File: config.mk
export PLATFORM = asap7
export DESIGN_NAME = mult_share_arb
export DESIGN_NICKNAME = d
export VERILOG_FILES = /design/src/rtl/mult_share_arb.sv
export SDC_FILE = /design/constraint.sdc
export NUM_CORES = 1
export LEC_CHECK = 0
export BUFFER_PORTS_ARGS = -buffer_cell BUFx2_ASAP7_75t_R
export CAP_MARGIN = 25
export CORE_MARGIN = 1
export CORE_UTILIZATION = 41
export CORNER = TC
export DETAILED_ROUTE_END_ITERATION = 7
export PLACE_DENSITY = 0.7
export SYNTH_ARGS = -nofsm -noshare
export SYNTH_HDL_FRONTEND = slang
export SYNTH_SLANG_ARGS = --single-unit
File: constraint.sdc
# times in ps, capacitances in fF
create_clock -name clk -period 316 [get_ports clk]
set_input_delay 63.2 -clock clk [delete_from_list [all_inputs] [get_ports clk]]
set_output_delay 63.2 -clock clk [all_outputs]
set_load 1 [all_outputs]
File: src/rtl/mult_share_arb.sv
// Round-robin arbiter that time-shares one external constant multiplier among
// NUM_REQ requesters and returns each product with the owning requester's id.
module mult_share_arb #(
  parameter int BIT_WIDTH = 8,
  parameter int OUT_WIDTH = BIT_WIDTH + 8,
  parameter int NUM_REQ   = 4,
  parameter int MULT_WAIT = 1
) (
  input  logic                         clk,
  input  logic                         rst,
  input  logic [NUM_REQ-1:0]           req_valid,
  input  logic [NUM_REQ*BIT_WIDTH-1:0] req_data,
  output logic [NUM_REQ-1:0]           req_ready,
  output logic [BIT_WIDTH-1:0]         mult_inp,
  input  logic [OUT_WIDTH-1:0]         mult_out,
  output logic                         rsp_valid,
  output logic [OUT_WIDTH-1:0]         rsp_data,
  output logic [2:0]                   rsp_id,
  input  logic                         rsp_ready,
  output logic                         busy,
  output logic [15:0]                  done_count
);

  typedef enum logic [1:0] {IDLE, WAIT, HOLD} state_t;

  state_t               state_q, state_d;
  logic [2:0]           ptr_q, ptr_d;
  logic [3:0]           cnt_q, cnt_d;
  logic [BIT_WIDTH-1:0] mult_inp_q, mult_inp_d;
  logic                 rsp_valid_q, rsp_valid_d;
  logic [OUT_WIDTH-1:0] rsp_data_q, rsp_data_d;
  logic [2:0]           rsp_id_q, rsp_id_d;
  logic [15:0]          done_count_q, done_count_d;

  logic [NUM_REQ-1:0]   grant_oh;
  logic [2:0]           grant_idx;
  logic                 grant_found;
  logic [3:0]           cand;
  logic                 transfer;
  logic [BIT_WIDTH-1:0] sel_data;

  // Rotating priority search: first valid requester at or above ptr, wrapping.
  always_comb begin
    grant_oh    = '0;
    grant_idx   = '0;
    grant_found = 1'b0;
    cand        = '0;
    for (int k = 0; k < NUM_REQ; k++) begin
      cand = 4'(ptr_q) + 4'(k);
      if (cand >= 4'(NUM_REQ)) begin
        cand = cand - 4'(NUM_REQ);
      end
      for (int j = 0; j < NUM_REQ; j++) begin
        if (!grant_found && (cand == 4'(j)) && req_valid[j]) begin
          grant_found = 1'b1;
          grant_idx   = 3'(j);
          grant_oh[j] = 1'b1;
        end
      end
    end
  end

  assign transfer = |(req_valid & req_ready);
  assign sel_data = req_data[int'(grant_idx)*BIT_WIDTH +: BIT_WIDTH];

  always_ff @(posedge clk) begin
    if (rst) begin
      state_q      <= IDLE;
      ptr_q        <= '0;
      cnt_q        <= '0;
      mult_inp_q   <= '0;
      rsp_valid_q  <= 1'b0;
      rsp_data_q   <= '0;
      rsp_id_q     <= '0;
      done_count_q <= '0;
    end else begin
      state_q      <= state_d;
      ptr_q        <= ptr_d;
      cnt_q        <= cnt_d;
      mult_inp_q   <= mult_inp_d;
      rsp_valid_q  <= rsp_valid_d;
      rsp_data_q   <= rsp_data_d;
      rsp_id_q     <= rsp_id_d;
      done_count_q <= done_count_d;
    end
  end

  always_comb begin
    state_d = state_q;
    case (state_q)
      IDLE:    if (transfer) state_d = WAIT;
      WAIT:    if (cnt_q == 4'd1) state_d = HOLD;
      HOLD:    if (rsp_ready) state_d = IDLE;
      default: state_d = IDLE;
    endcase
  end

  // Datapath updates that accompany each state transition.
  always_comb begin
    ptr_d        = ptr_q;
    cnt_d        = cnt_q;
    mult_inp_d   = mult_inp_q;
    rsp_valid_d  = rsp_valid_q;
    rsp_data_d   = rsp_data_q;
    rsp_id_d     = rsp_id_q;
    done_count_d = done_count_q;
    case (state_q)
      IDLE: begin
        if (transfer) begin
          mult_inp_d = sel_data;
          rsp_id_d   = grant_idx;
          ptr_d      = (grant_idx == 3'(NUM_REQ - 1)) ? 3'd0 : grant_idx + 3'd1;
          cnt_d      = 4'(MULT_WAIT);
        end
      end
      WAIT: begin
        cnt_d = cnt_q - 4'd1;
        if (cnt_q == 4'd1) begin
          rsp_data_d  = mult_out;
          rsp_valid_d = 1'b1;
        end
      end
      HOLD: begin
        if (rsp_ready) begin
          rsp_valid_d  = 1'b0;
          done_count_d = done_count_q + 16'd1;
        end
      end
      default: ;
    endcase
  end

  always_comb begin
    req_ready = (state_q == IDLE) ? grant_oh : '0;
    busy      = (state_q != IDLE);
  end

  assign mult_inp   = mult_inp_q;
  assign rsp_valid  = rsp_valid_q;
  assign rsp_data   = rsp_data_q;
  assign rsp_id     = rsp_id_q;
  assign done_count = done_count_q;

endmodule
Yosys cells after proc, flatten, opt, wreduce, memory -nomap -nowiden. Index checks and enable logic that the tools add are counted.

$lt $le $gt $ge: 4. Shifts and indexed selects: 1. Bitwise operators: 1. $add $sub $neg: 10. Multiplexer cells: 60. Reductions and logical operators: 61. Equal/unequal tests: 19.

Operators with widths (number): two-way mux 3 bit (15); two-way mux 1 bit (33); equality test 4 x 2 -> 1 bit (second input constant) (8); variable part select 32 x 7 -> 8 bit (1); logical AND 1 bit (31); two-way mux 4 bit (6); equality test 4 x 1 -> 1 bit (second input constant) (5); adder 16 x 1 -> 16 bit (second input constant) (1); zero test 4 bit (4); zero test 1 bit (15); greater-or-equal comparator 4 x 3 -> 1 bit (second input constant) (3); subtractor 4 x 3 -> 4 bit (second input constant) (3); adder 3 x 2 -> 4 bit (second input constant) (2); case mux 4 bit (2 select lines) (1); AND reduction 2 bit (4); two-way mux 2 bit (3); inequality test 2 bit (second input constant) (3); case mux 2 bit (3 select lines) (1); AND reduction 3 bit (2); nonzero test 2 bit (3); adder 3 x 1 -> 4 bit (second input constant) (1); AND 4 bit (1); OR reduction 4 bit (1); subtractor 3 x 3 -> 4 bit (second input constant) (1); 8 further kinds (8).

Bits in registers: 53. Output and inout bits: 49. Word-level logic and storage cells: 164.

Depth between registers and ports, before layout. Gate-level depths: netlist of the first run.

Word-level depth: 70. Depth in mapped cells: 8.

Worst setup path before layout of the first run. No wires, ideal clock.

Path kind: register to register. Start: register done_count_q[1], in the netlist done_count[1]. End: register done_count_q[15], in the netlist done_count[15]. Stages on the path, launching flop included: 7. Period minus slack after synthesis: 305.5 ps. Setup slack: 10.5 ps. Buffers on the path: 0. Data required time: 298.7 ps. Arrival time: 288.2 ps. Cells stage by stage: DFFHQNx1 > OR3x1 > OR5x1 > OR4x1 > OR4x1 > XNOR2x1 > AND2x2.

Longest elaborated chain between the ends: 1.

RTL lines: start, declared (line 33) `logic [15:0] done_count_q, done_count_d;`; start signal, assigned (line 84) `done_count_q <= done_count_d;`; adder 16 x 1 -> 16 bit (line 126) `done_count_d = done_count_q + 16'd1;`.

No other way between the ends. A chain may end at the register's enable or synchronous reset.

Worst setup path in the final report of the first run.
Start: register ptr_q[1]. End: output req_ready[2].

Longest elaborated chain between the ends: 62. Elaborated cells on any way between the ends: 92. Classes of those cells: add/sub (7); order compare (4); eq/ne (11); mux (23); reduce/logical (47).

RTL lines: start, declared (line 27) `logic [2:0] ptr_q, ptr_d;`; start signal, assigned (line 78) `ptr_q <= ptr_d;`; subtractor 3 x 3 -> 4 bit / greater-or-equal comparator 3 bit (equally long branches) (line 51, 50); two-way mux 4 bit (line 50) `if (cand >= 4'(NUM_REQ)) begin`; zero test 4 bit (line 54) `if (!grant_found && (cand == 4'(j)) && req_valid[j]) begin`; logical AND 1 bit (line 54); two-way mux 1 bit (line 54); zero test 1 bit (line 54); logical AND 1 bit (2 in series) (line 54); two-way mux 1 bit (line 54); [43 not listed]; two-way mux 1 bit (line 54); zero test 1 bit (line 54); logical AND 1 bit (2 in series) (line 54); two-way mux 1 bit (line 54); zero test 1 bit (line 54); logical AND 1 bit (2 in series) (line 54); two-way mux 1 bit * (line 54); two-way mux 4 bit * (line 134) `req_ready = (state_q == IDLE) ? grant_oh : '0;`; end, declared (line 13) `output logic [NUM_REQ-1:0] req_ready,`.

Mark *: on every way between the ends. The rest lies on a longest branch, timed or not.

==> results of run 1 <==
cells in the mapped netlist (8+ instances only):
cell type	n	area, µm²
NAND2x1	15	1.31
AO32x1	9	1.05
OA211x2	17	1.98
OR2x2	9	0.787
AO21x1	29	2.54
BUFx2	17	1.24
INVx1	52	2.27
DFFHQNx1	51	14.9
AOI21x1	8	0.933
AND2x2	44	3.85
OR3x1	23	2.01
NOR2x1	16	1.40
AND3x1	14	1.22
registers in the layout (all words and copies together), names as in the netlist:
| register | count |
|---|---|
| cnt_q | 4 |
| done_count | 16 |
| mult_inp | 8 |
| ptr_q | 2 |
| rsp_data | 16 |
| rsp_id | 2 |
| rsp_valid | 1 |
| state_q | 2 |
metal layers:
metal / vias to the layer above / wire length (µm) / global-route usage
M7: - / 0 / 0
M6: 0 / 0 / 0
M5: 0 / 75 / 0.0364
M4: 76 / 63 / 0.0195
M3: 170 / 389 / 0.148
M2: 1653 / 324 / 0.155
M1: 1357 / - / -
metrics by stage:
step                TNS, ps  hold slack (ps)
global placement          0             65.8
CTS                   -35.8             25.1
detailed placement        0             67.6
finish                -36.6             26.8
floorplan                 0             63.5
global route          -60.9             22.3
power groups by stage:
stage / clock network [mW] / logic (mW) / registers (mW)
floorplan: 0 / 0.244 / 0.285
global route: 0.126 / 0.365 / 0.281
detailed placement: 0 / 0.322 / 0.289
finish: 0.120 / 0.345 / 0.278
CTS: 0.121 / 0.338 / 0.278
global placement: 0 / 0.319 / 0.289
cell families after synthesis:
family | Yosys count
buf+inv | 69
simple gates | 132
compound gates | 77
xor+xnor | 5
other cells | 1
flops | 51
layout make-up:
cell class / count / share of cell area
flip-flops and latches: 51 / 0.289
multi-input cells: 214 / 0.408
tie cells: 1 / 0.000849
inverters: 52 / 0.0444
well taps: 72 / 0.0408
repair buffers: 131 / 0.197
clock buffers: 8 / 0.0201
how the worst max path moves through the flow:
stage / endpoint / slack [ps] / cells after the start
floorplan: done_count[15] / 10 / 6
global placement: done_count[15] / 5 / 7
detailed placement: done_count[15] / 3 / 7
CTS: req_ready[2] / -23 / 5
global route: req_ready[2] / -31 / 5
finish: req_ready[2] / -22 / 5
cell usage in the layout (no fill, tap or decap), types with 14 or more instances in the layout:
cell	count
BUFx2	104
INVx1	51
DFFHQNx1	50
AND2x2	44
BUFx3	30
AO21x1	29
OR3x1	23
OA211x2	17
NOR2x1	16
NAND2x1	15
AND3x1	14
worst reg2reg max path: stages (launching register included):
cell and delay (ps):
DFFHQNx1 61, OR3x1 34, OR5x1 60, OR4x1 55
OR4x1 50, XNOR2x1 14, AND2x2 21
what timing repair did:
action,4_1_cts,5_1_grt
resized for setup,5,2
pin swaps,4,5
hold endpoints to repair,0,0
setup endpoints to repair,3,4
setup buffers,8,4
==> impl_results.md, run 1 <==
- Vias in the first global route: 3162
- CTS tree: built
- CP startpoint: ptr_q[1]
- Synth Cell Area: 39.5 µm²
- H-tree depth: 2
- DR iter-0 viols: 58
- Starting density of the core: 0.415
- Area occupied by multi-input gates: 21.0 µm²
- Psw: 245 µW
- Register share of total power: 0.374
- Register area share after synthesis: 0.377
- Synth warn: 1
- Die width: 11.8 µm
- CTS Buf Count: 5
- Clock Skew: 5.09 ps
- Fin util: 0.542
- Row count: 36
- Critical path type: reg2out
- Syn Area/Cell: 0.118 µm²
- Largest stage delay on the critical path: 77 ps
- Gate power share: 0.464
- CORE AREA: 95.0 µm²
- CTS clk-pin slew, worst paths: 45 ps
- Simple-gate area share of the yosys netlist: 0.298
- Critical R2R Capture: done_count[15]
- Critical Path RT: 253 ps
- Hold WC Path Type: in2reg
- Latest clock arrival within the worst-skew pair: 58 ps
- Fin crit period: 338 ps
- Max IR drop VDD: 0.00365 V
- Port Buffer Count: 102
- Worst Hold End: rsp_id[1]
- DR DRC count: 0
- GRT Util Overall: 0.0733
- Final Hold Vio Count: 0
- Detailed Route WL: 852 µm
- Leakage: 48.4 nW
- CP endpoint kind: output port
- Primary FF master, synth: DFFHQNx1
- Final setup vio count: 2
- Net Count, Synth: 390
- Final HPWL DP: 659 µm
- Filler Cells Inserted: 577
- Post-synthesis adder-cell area fraction: 0
- Seq. cell area: 14.9 µm²
- RR Startpoint: done_count[2]
- Final Power: 743 µW
- Crit path max-delay family: flip-flops
- Placed Cells: 509
- WP data arrival: 275 ps
- Final Cell Area: 51.5 µm²
- FF-to-FF path depth: 6
- CTS Hold Buffers Added: 0
- Area after DPL: 49.2 µm²
- Hold path start: rst
- Post-synthesis xor/xnor area fraction: 0.0207
- Power per cell area: 14400 nW/µm²
- Clock power frac: 0.161
- Largest net degree at the start of global routing: 35
- Critical Path Start Type: flip-flop
- FF+latch count, synth: 51
- Io pins: 104
- Die H: 11.8 µm
- Dpl ws: 3.24 ps
- First-pass GRT wire length: 1360 µm
- ANT nets after route: 0
- Cells after synthesis: 335
- Pins Over Slew Limit: 0
- Status: finished, violations left
- GP Congestion: 0.519
- Synth unique cells: 27
- Violated checks: negative setup slack
- Fin worst setup slack: -22.2 ps
- Area Growth Syn to Fin: 30.6%
- Hold depth: 2
- N_diodes: 0
- Layout Nets: 511
- Compound-Gate Fraction of Synth Area: 0.214
- Global route overflow: 0
- Drt via density: 6.16
- P_int: 498 µW
- Ys async rst share: 0
- Wire per inst: 1.61 µm
- Largest family of logic cells by synthesized area: simple AND/OR/NAND/NOR gates
- Critical path peak fanout: 4
- Critical-path cell list: AND2x2 -> OA21x2 -> AO221x1 -> AND4x1 -> BUFx3
- Worst path slowest cell: DFFHQNx2
- Share of layout cells above drive strength 1: 0.479
- Slew @ Worst Pin: 122 ps
- Max-cap violations: 0
- Final Cycle Share: 1.07
- Worst slew margin: 0.618
- WP buf/inv: 1
- Sw frac: 0.330
- Post-route insts no fill: 529
- CTS sink cnt: 51
- Fmax: 2960 MHz
- RSZ-0062 raised after global routing: true
- Area of the die: 139 µm²
- Worst R2R Setup Slack: 11 ps
- CTS Root Cell: BUFx2
- First drt pass iteration count: 3
- CTS Buffer Depth: 2
- Via count: 3256
Note: power is estimated with default switching activity, not from simulation.
==> run 2: changes to the inputs <==
Settings changed: TNS_END_PERCENT from default to 30.
==> run 2 against run 1 <==
The flow still finishes with violations (negative setup slack). Register-to-register slack about the same. First-iteration DRC count down 26%. Worst hold slack worse by 0.086 ps. Power shrank 1.3%. Worst setup slack better by 1.4 ps. Highest routed layer unchanged.
==> impl_results.md, run 2 (synthesis gave the netlist of run 1 again) <==
- Final Power: 733 µW (-1.3%)
- Final HPWL DP: 659 µm (unchanged)
- Dpl ws: 3.24 ps (unchanged)
- Psw: 242 µW (-1.2%)
- Final Cycle Share: 1.07 (-0.00445)
- GRT Util Overall: 0.0730 (-0.000255)
- Gr busiest metal: M2
- Area of the die: 139 µm² (unchanged)
- Setup TNS Final: -41.2 ps (-4.55 ps)
- Die width: 11.8 µm (unchanged)
- Seq. cell area: 14.9 µm² (unchanged)
- P_int: 491 µW (-1.4%)
- WP buf/inv: 1 (unchanged)
- Critical Path RT: 253 ps (about the same)
- Die H: 11.8 µm (unchanged)
- Max-cap violations: 0 (unchanged)
- CP endpoint kind: output port
- Wire per inst: 1.60 µm (-0.59%)
- Post-route insts no fill: 524 (-0.95%)
- Share of layout cells above drive strength 1: 0.473 (-0.00576)
- Clock power frac: 0.163 (+0.002)
- Gate power share: 0.457 (-0.007)
- Clock Skew: 5.38 ps (+0.289 ps)
- Vias in the first global route: 3152 (-0.32%)
- Power per cell area: 14400 nW/µm² (-0.36%)
- Fin worst setup slack: -20.8 ps (+1.41 ps)
- Port Buffer Count: 102 (unchanged)
- Via count: 3213 (-1.3%)
- Worst path slowest cell: DFFHQNx2
- WP data arrival: 274 ps (about the same)
- Layout Nets: 506 (-0.98%)
- Final setup vio count: 3 (+1)
- CTS Hold Buffers Added: 0 (unchanged)
- Max IR drop VDD: 0.00350 V (-4.1%)
- CORE AREA: 95.0 µm² (unchanged)
- M2 Usage GRT: 0.154 (-0.000797)
- Global route overflow: 0 (unchanged)
- CTS Buf Count: 5 (unchanged)
- Area after DPL: 49.2 µm² (unchanged)
- M3 Usage GRT: 0.148 (-0.000447)
- Critical Path Start Type: flip-flop
- Final Cell Area: 51.0 µm² (-0.99%)
- Largest net degree at the start of global routing: 35 (unchanged)
- Most common cell after layout, fill and taps aside: BUFx2
- CTS Buffer Depth: 2 (unchanged)
- CTS tree: built
- Fin crit period: 337 ps (-1.41 ps)
- H-tree depth: 2 (unchanged)
- Critical path type: reg2out
- Leakage: 47.4 nW (-1.9%)
- Crit path max-delay family: flip-flops
- Starting density of the core: 0.415 (unchanged)
- Most frequent cells in the layout: BUFx2 (105), INVx1 (51), DFFHQNx1 (50)
- Io pins: 104 (unchanged)
- ANT nets after route: 0 (unchanged)
- DR iter-0 viols: 43 (-26%)
- Critical-path cell list: AND2x2 -> OA21x2 -> AO221x1 -> AND4x1 -> BUFx3
- Latest clock arrival within the worst-skew pair: 57 ps (about the same)
- Placed Cells: 509 (unchanged)
- CTS clk-pin slew, worst paths: 44 ps (about the same)
- Pins Over Slew Limit: 0 (unchanged)
- Drt via density: 6.13 (-0.38%)
- Worst R2R Setup Slack: 11 ps (about the same)
- Row count: 36 (unchanged)
- Detailed Route WL: 839 µm (-1.5%)
- Largest stage delay on the critical path: 77 ps (about the same)
- Hold WC Path Type: in2reg
- Area Growth Syn to Fin: 29.3%
- Final Hold Vio Count: 0 (unchanged)
- Sw frac: 0.330 (+0.000362)
- CTS sink cnt: 51 (unchanged)
- Status: finished, violations left
- Register share of total power: 0.380 (+0.006)
- Fmax: 2970 MHz (+0.42%)
- GP Congestion: 0.519 (unchanged)
- Slew @ Worst Pin: 122 ps (+0.0000458 ps)
- N_diodes: 0 (unchanged)
- RSZ-0062 raised after global routing: true
- Worst slew margin: 0.618 (unchanged)
- Critical path peak fanout: 4 (unchanged)
- DR DRC count: 0 (unchanged)
- Filler Cells Inserted: 575 (-0.35%)
- First-pass GRT wire length: 1360 µm (-0.37%)
- Area occupied by multi-input gates: 21.0 µm² (unchanged)
- CTS Root Cell: BUFx2
- First drt pass iteration count: 3 (unchanged)
- Violated checks: negative setup slack
- GR Util M4: 0.0195 (unchanged)
run 2: cell count changes in the layout (fill, tap and decap cells not counted):
| cell | change |
|---|---|
| BUFx2 | +1 |
| BUFx6f | -1 |
| BUFx3 | -5 |
run 2: final timing paths:
check,start,cells after the start,end
worst max-delay path,ptr_q[1],5,req_ready[2]
worst min-delay path,rst,2,rsp_id[1]
worst max register to register,done_count[1],6,done_count[15]
worst min register to register,rsp_id[1],2,rsp_id[1]
run 2: power groups by stage:
stage	clock network (mW)	registers [mW]	logic, mW
final	0.119	0.278	0.335
after global routing	0.126	0.281	0.355
after CTS	0.121	0.279	0.332
after detailed placement	0	0.289	0.322
after global placement	0	0.289	0.319
after floorplan	0	0.285	0.244
run 2: layout make-up:
type                    count  area share
repair buffers            126       0.189
well taps                  72      0.0412
inverters                  52      0.0449
flip-flops and latches     51       0.292
multi-input cells         214       0.412
clock buffers               8      0.0203
tie cells                   1    0.000858
run 2: metrics by stage:
step           hold WS, ps   util
2_1_floorplan         63.5      -
3_3_place_gp          65.8  0.518
3_5_place_dp          67.6  0.518
4_1_cts               25.1  0.534
5_1_grt               22.3  0.537
6_report              26.7  0.537
run 2: layer usage:
layer,up-vias,wire (µm)
M7,-,0
M6,0,0
M5,0,75
M1,1347,-
M4,74,62
M3,169,382
M2,1623,319
run 2: repair_timing:
action,in CTS,in global routing
pin swaps,3,3
setup buffers,4,3
endpoints found under the setup margin,3,4
gates resized for setup,5,0
==> run 3: changes to the inputs <==
Settings changed: REMOVE_ABC_BUFFERS from default to 1.
==> run 3 against run 2 <==
The flow still finishes with violations (negative setup slack). Via count grew 0.19%. Core utilization is essentially flat. Flip-flop and latch count is the same. Sequential power is essentially flat. Worst hold slack gained 0.13 ps. Clock-buffer cell count is the same. Clock power shrank 26%. Die area is the same. Register-to-register slack lost 5 ps. Global-route usage is essentially flat.
==> impl_results.md, run 3 (synthesis gave the netlist of run 1 again) <==
- Fin util: 0.537 (about the same)
- Via count: 3219 (+0.19%)
- Latest clock arrival within the worst-skew pair: 57 ps (about the same)
- Critical path type: reg2out
- Clock Skew: 5.95 ps (+0.563 ps)
- Clock power frac: 0.125 (-0.038)
- Layout Nets: 510 (+0.79%)
- Final Power: 707 µW (-3.5%)
- Starting density of the core: 0.415 (unchanged)
- CP endpoint kind: output port
- Hold WC Path Type: in2reg
- Critical Path Start Type: flip-flop
- Sw frac: 0.339 (+0.00896)
- Fin crit period: 333 ps (-4.11 ps)
- Final Hold Vio Count: 0 (unchanged)
- Violated checks: negative setup slack
- Fin worst setup slack: -16.7 ps (+4.11 ps)
- DR iter-0 viols: 74 (+72%)
- WP data arrival: 270 ps (-4 ps)
- Slew @ Worst Pin: 122 ps (-0.351 ps)
- GRT Util Overall: 0.0734 (+0.000435)
- CORE AREA: 95.0 µm² (unchanged)
- Critical Path RT: 253 ps (about the same)
- Row count: 36 (unchanged)
- Leakage: 47.4 nW (about the same)
- Die width: 11.8 µm (unchanged)
- Detailed Route WL: 840 µm (+0.12%)
- Critical path peak fanout: 4 (unchanged)
- Most common cell after layout, fill and taps aside: BUFx2
- CTS sink cnt: 51 (unchanged)
- ANT nets after route: 0 (unchanged)
- Wire per inst: 1.59 µm (-0.64%)
- Area Growth Syn to Fin: 29.4% (about the same)
- Drt via density: 6.10 (-0.57%)
- CTS Buffer Depth: 2 (unchanged)
- Max IR drop VDD: 0.00391 V (+12%)
- Status: finished, violations left
- Port Buffer Count: 102 (unchanged)
- Filler Cells Inserted: 533 (-7.3%)
- Final setup vio count: 4 (+1)
- Most frequent cells in the layout: BUFx2 (105), INVx1 (51), DFFHQNx1 (51)
- Gate power share: 0.481 (+0.024)
- Io pins: 104 (unchanged)
- Final Cycle Share: 1.05 (-0.0130)
- Register share of total power: 0.394 (+0.014)
- Vias in the first global route: 3177 (+0.79%)
- Global route overflow: 0 (unchanged)
- CTS Buf Count: 5 (unchanged)
- Max-cap violations: 0 (unchanged)
- CTS tree: built
- RSZ-0062 raised after global routing: true
- N_diodes: 0 (unchanged)
- H-tree depth: 2 (unchanged)
- Dpl ws: 6.70 ps (+3.46 ps)
- Share of layout cells above drive strength 1: 0.476 (+0.00243)
- Fmax: 3010 MHz (+1.2%)
- Largest net degree at the start of global routing: 19 (-46%)
- Worst slew margin: 0.619 (+0.00110)
- Pins Over Slew Limit: 0 (unchanged)
- Final HPWL DP: 653 µm (-0.83%)
- Area of the die: 139 µm² (unchanged)
- First drt pass iteration count: 2 (-1)
- P_int: 468 µW (-4.8%)
- Die H: 11.8 µm (unchanged)
- CTS clk-pin slew, worst paths: 45 ps (about the same)
- Power per cell area: 13900 nW/µm² (-3.6%)
- GP Congestion: 0.535 (+3.2%)
- DR DRC count: 0 (unchanged)
- CTS Root Cell: BUFx2
- First-pass GRT wire length: 1370 µm (+0.66%)
- Psw: 240 µW (-0.85%)
## run 3: cell count changes in the layout (fill, tap and decap cells not counted), sizes merged
cell / change
BUF: +4
## run 3: repair_timing
action,in CTS,in global routing
gates resized for setup,4,1
endpoints found under the setup margin,3,5
hold buffers,0,0
setup buffers,6,3
pin swaps,6,3
## run 3: critical path: stages, from the launching register on
cell and delay (ps):
DFFHQNx1 72, AND2x2 28, OA21x2 25, AO221x1 35, BUFx3 22, NOR2x1 12
BUFx3 18
## run 3: power by group through the flow
stage               Clock (mW)  Combinational [mW]  Sequential, mW
finish                  0.0886               0.340           0.278
detailed placement           0               0.324           0.288
floorplan                    0               0.221           0.291
global route            0.0962               0.361           0.280
global placement             0               0.323           0.288
CTS                     0.0908               0.338           0.279
## run 3: final cells by class
class                           instances  area [µm²]  share of cell area
Inverter                               52        2.29              0.0448
Timing Repair Buffer                  130        10.0               0.197
Sequential cell                        51        14.9               0.291
Tap cell                               72        2.10              0.0411
Tie cell                                1      0.0437            0.000857
Clock buffer                            8       0.671              0.0131
Multi-Input combinational cell        214        21.0               0.412
## run 3: metal layers
layer  routed length, µm  track usage
M2                   337        0.165
M3                   365        0.144
M4                    70       0.0218
M5                    66       0.0304
M6                     0            0
M7                     0            0
## run 3: worst paths after layout
path / end / startpoint / slack (ps) / cells past startpoint
setup / recovery: req_ready[3] / ptr_q[1] / -17 / 6
hold / removal: state_q[1] / rsp_ready / 27 / 3
hold reg to reg: rsp_id[1] / rsp_id[1] / 65 / 2
setup reg to reg: done_count[15] / done_count[2] / 6 / 6
## run 3: stage by stage
stage | std cells | area (µm²) | hold slack [ps] | TNS (ps)
after floorplan | 318 | 38.2 | 57.9 | 0
after global placement | 511 | 49.5 | 66.0 | 0
after detailed placement | 511 | 49.5 | 66.3 | 0
after CTS | 525 | 50.8 | 25.9 | -47.0
after global routing | 528 | 51.0 | 24.9 | -92.7
final | 528 | 51.0 | 26.9 | -46.4
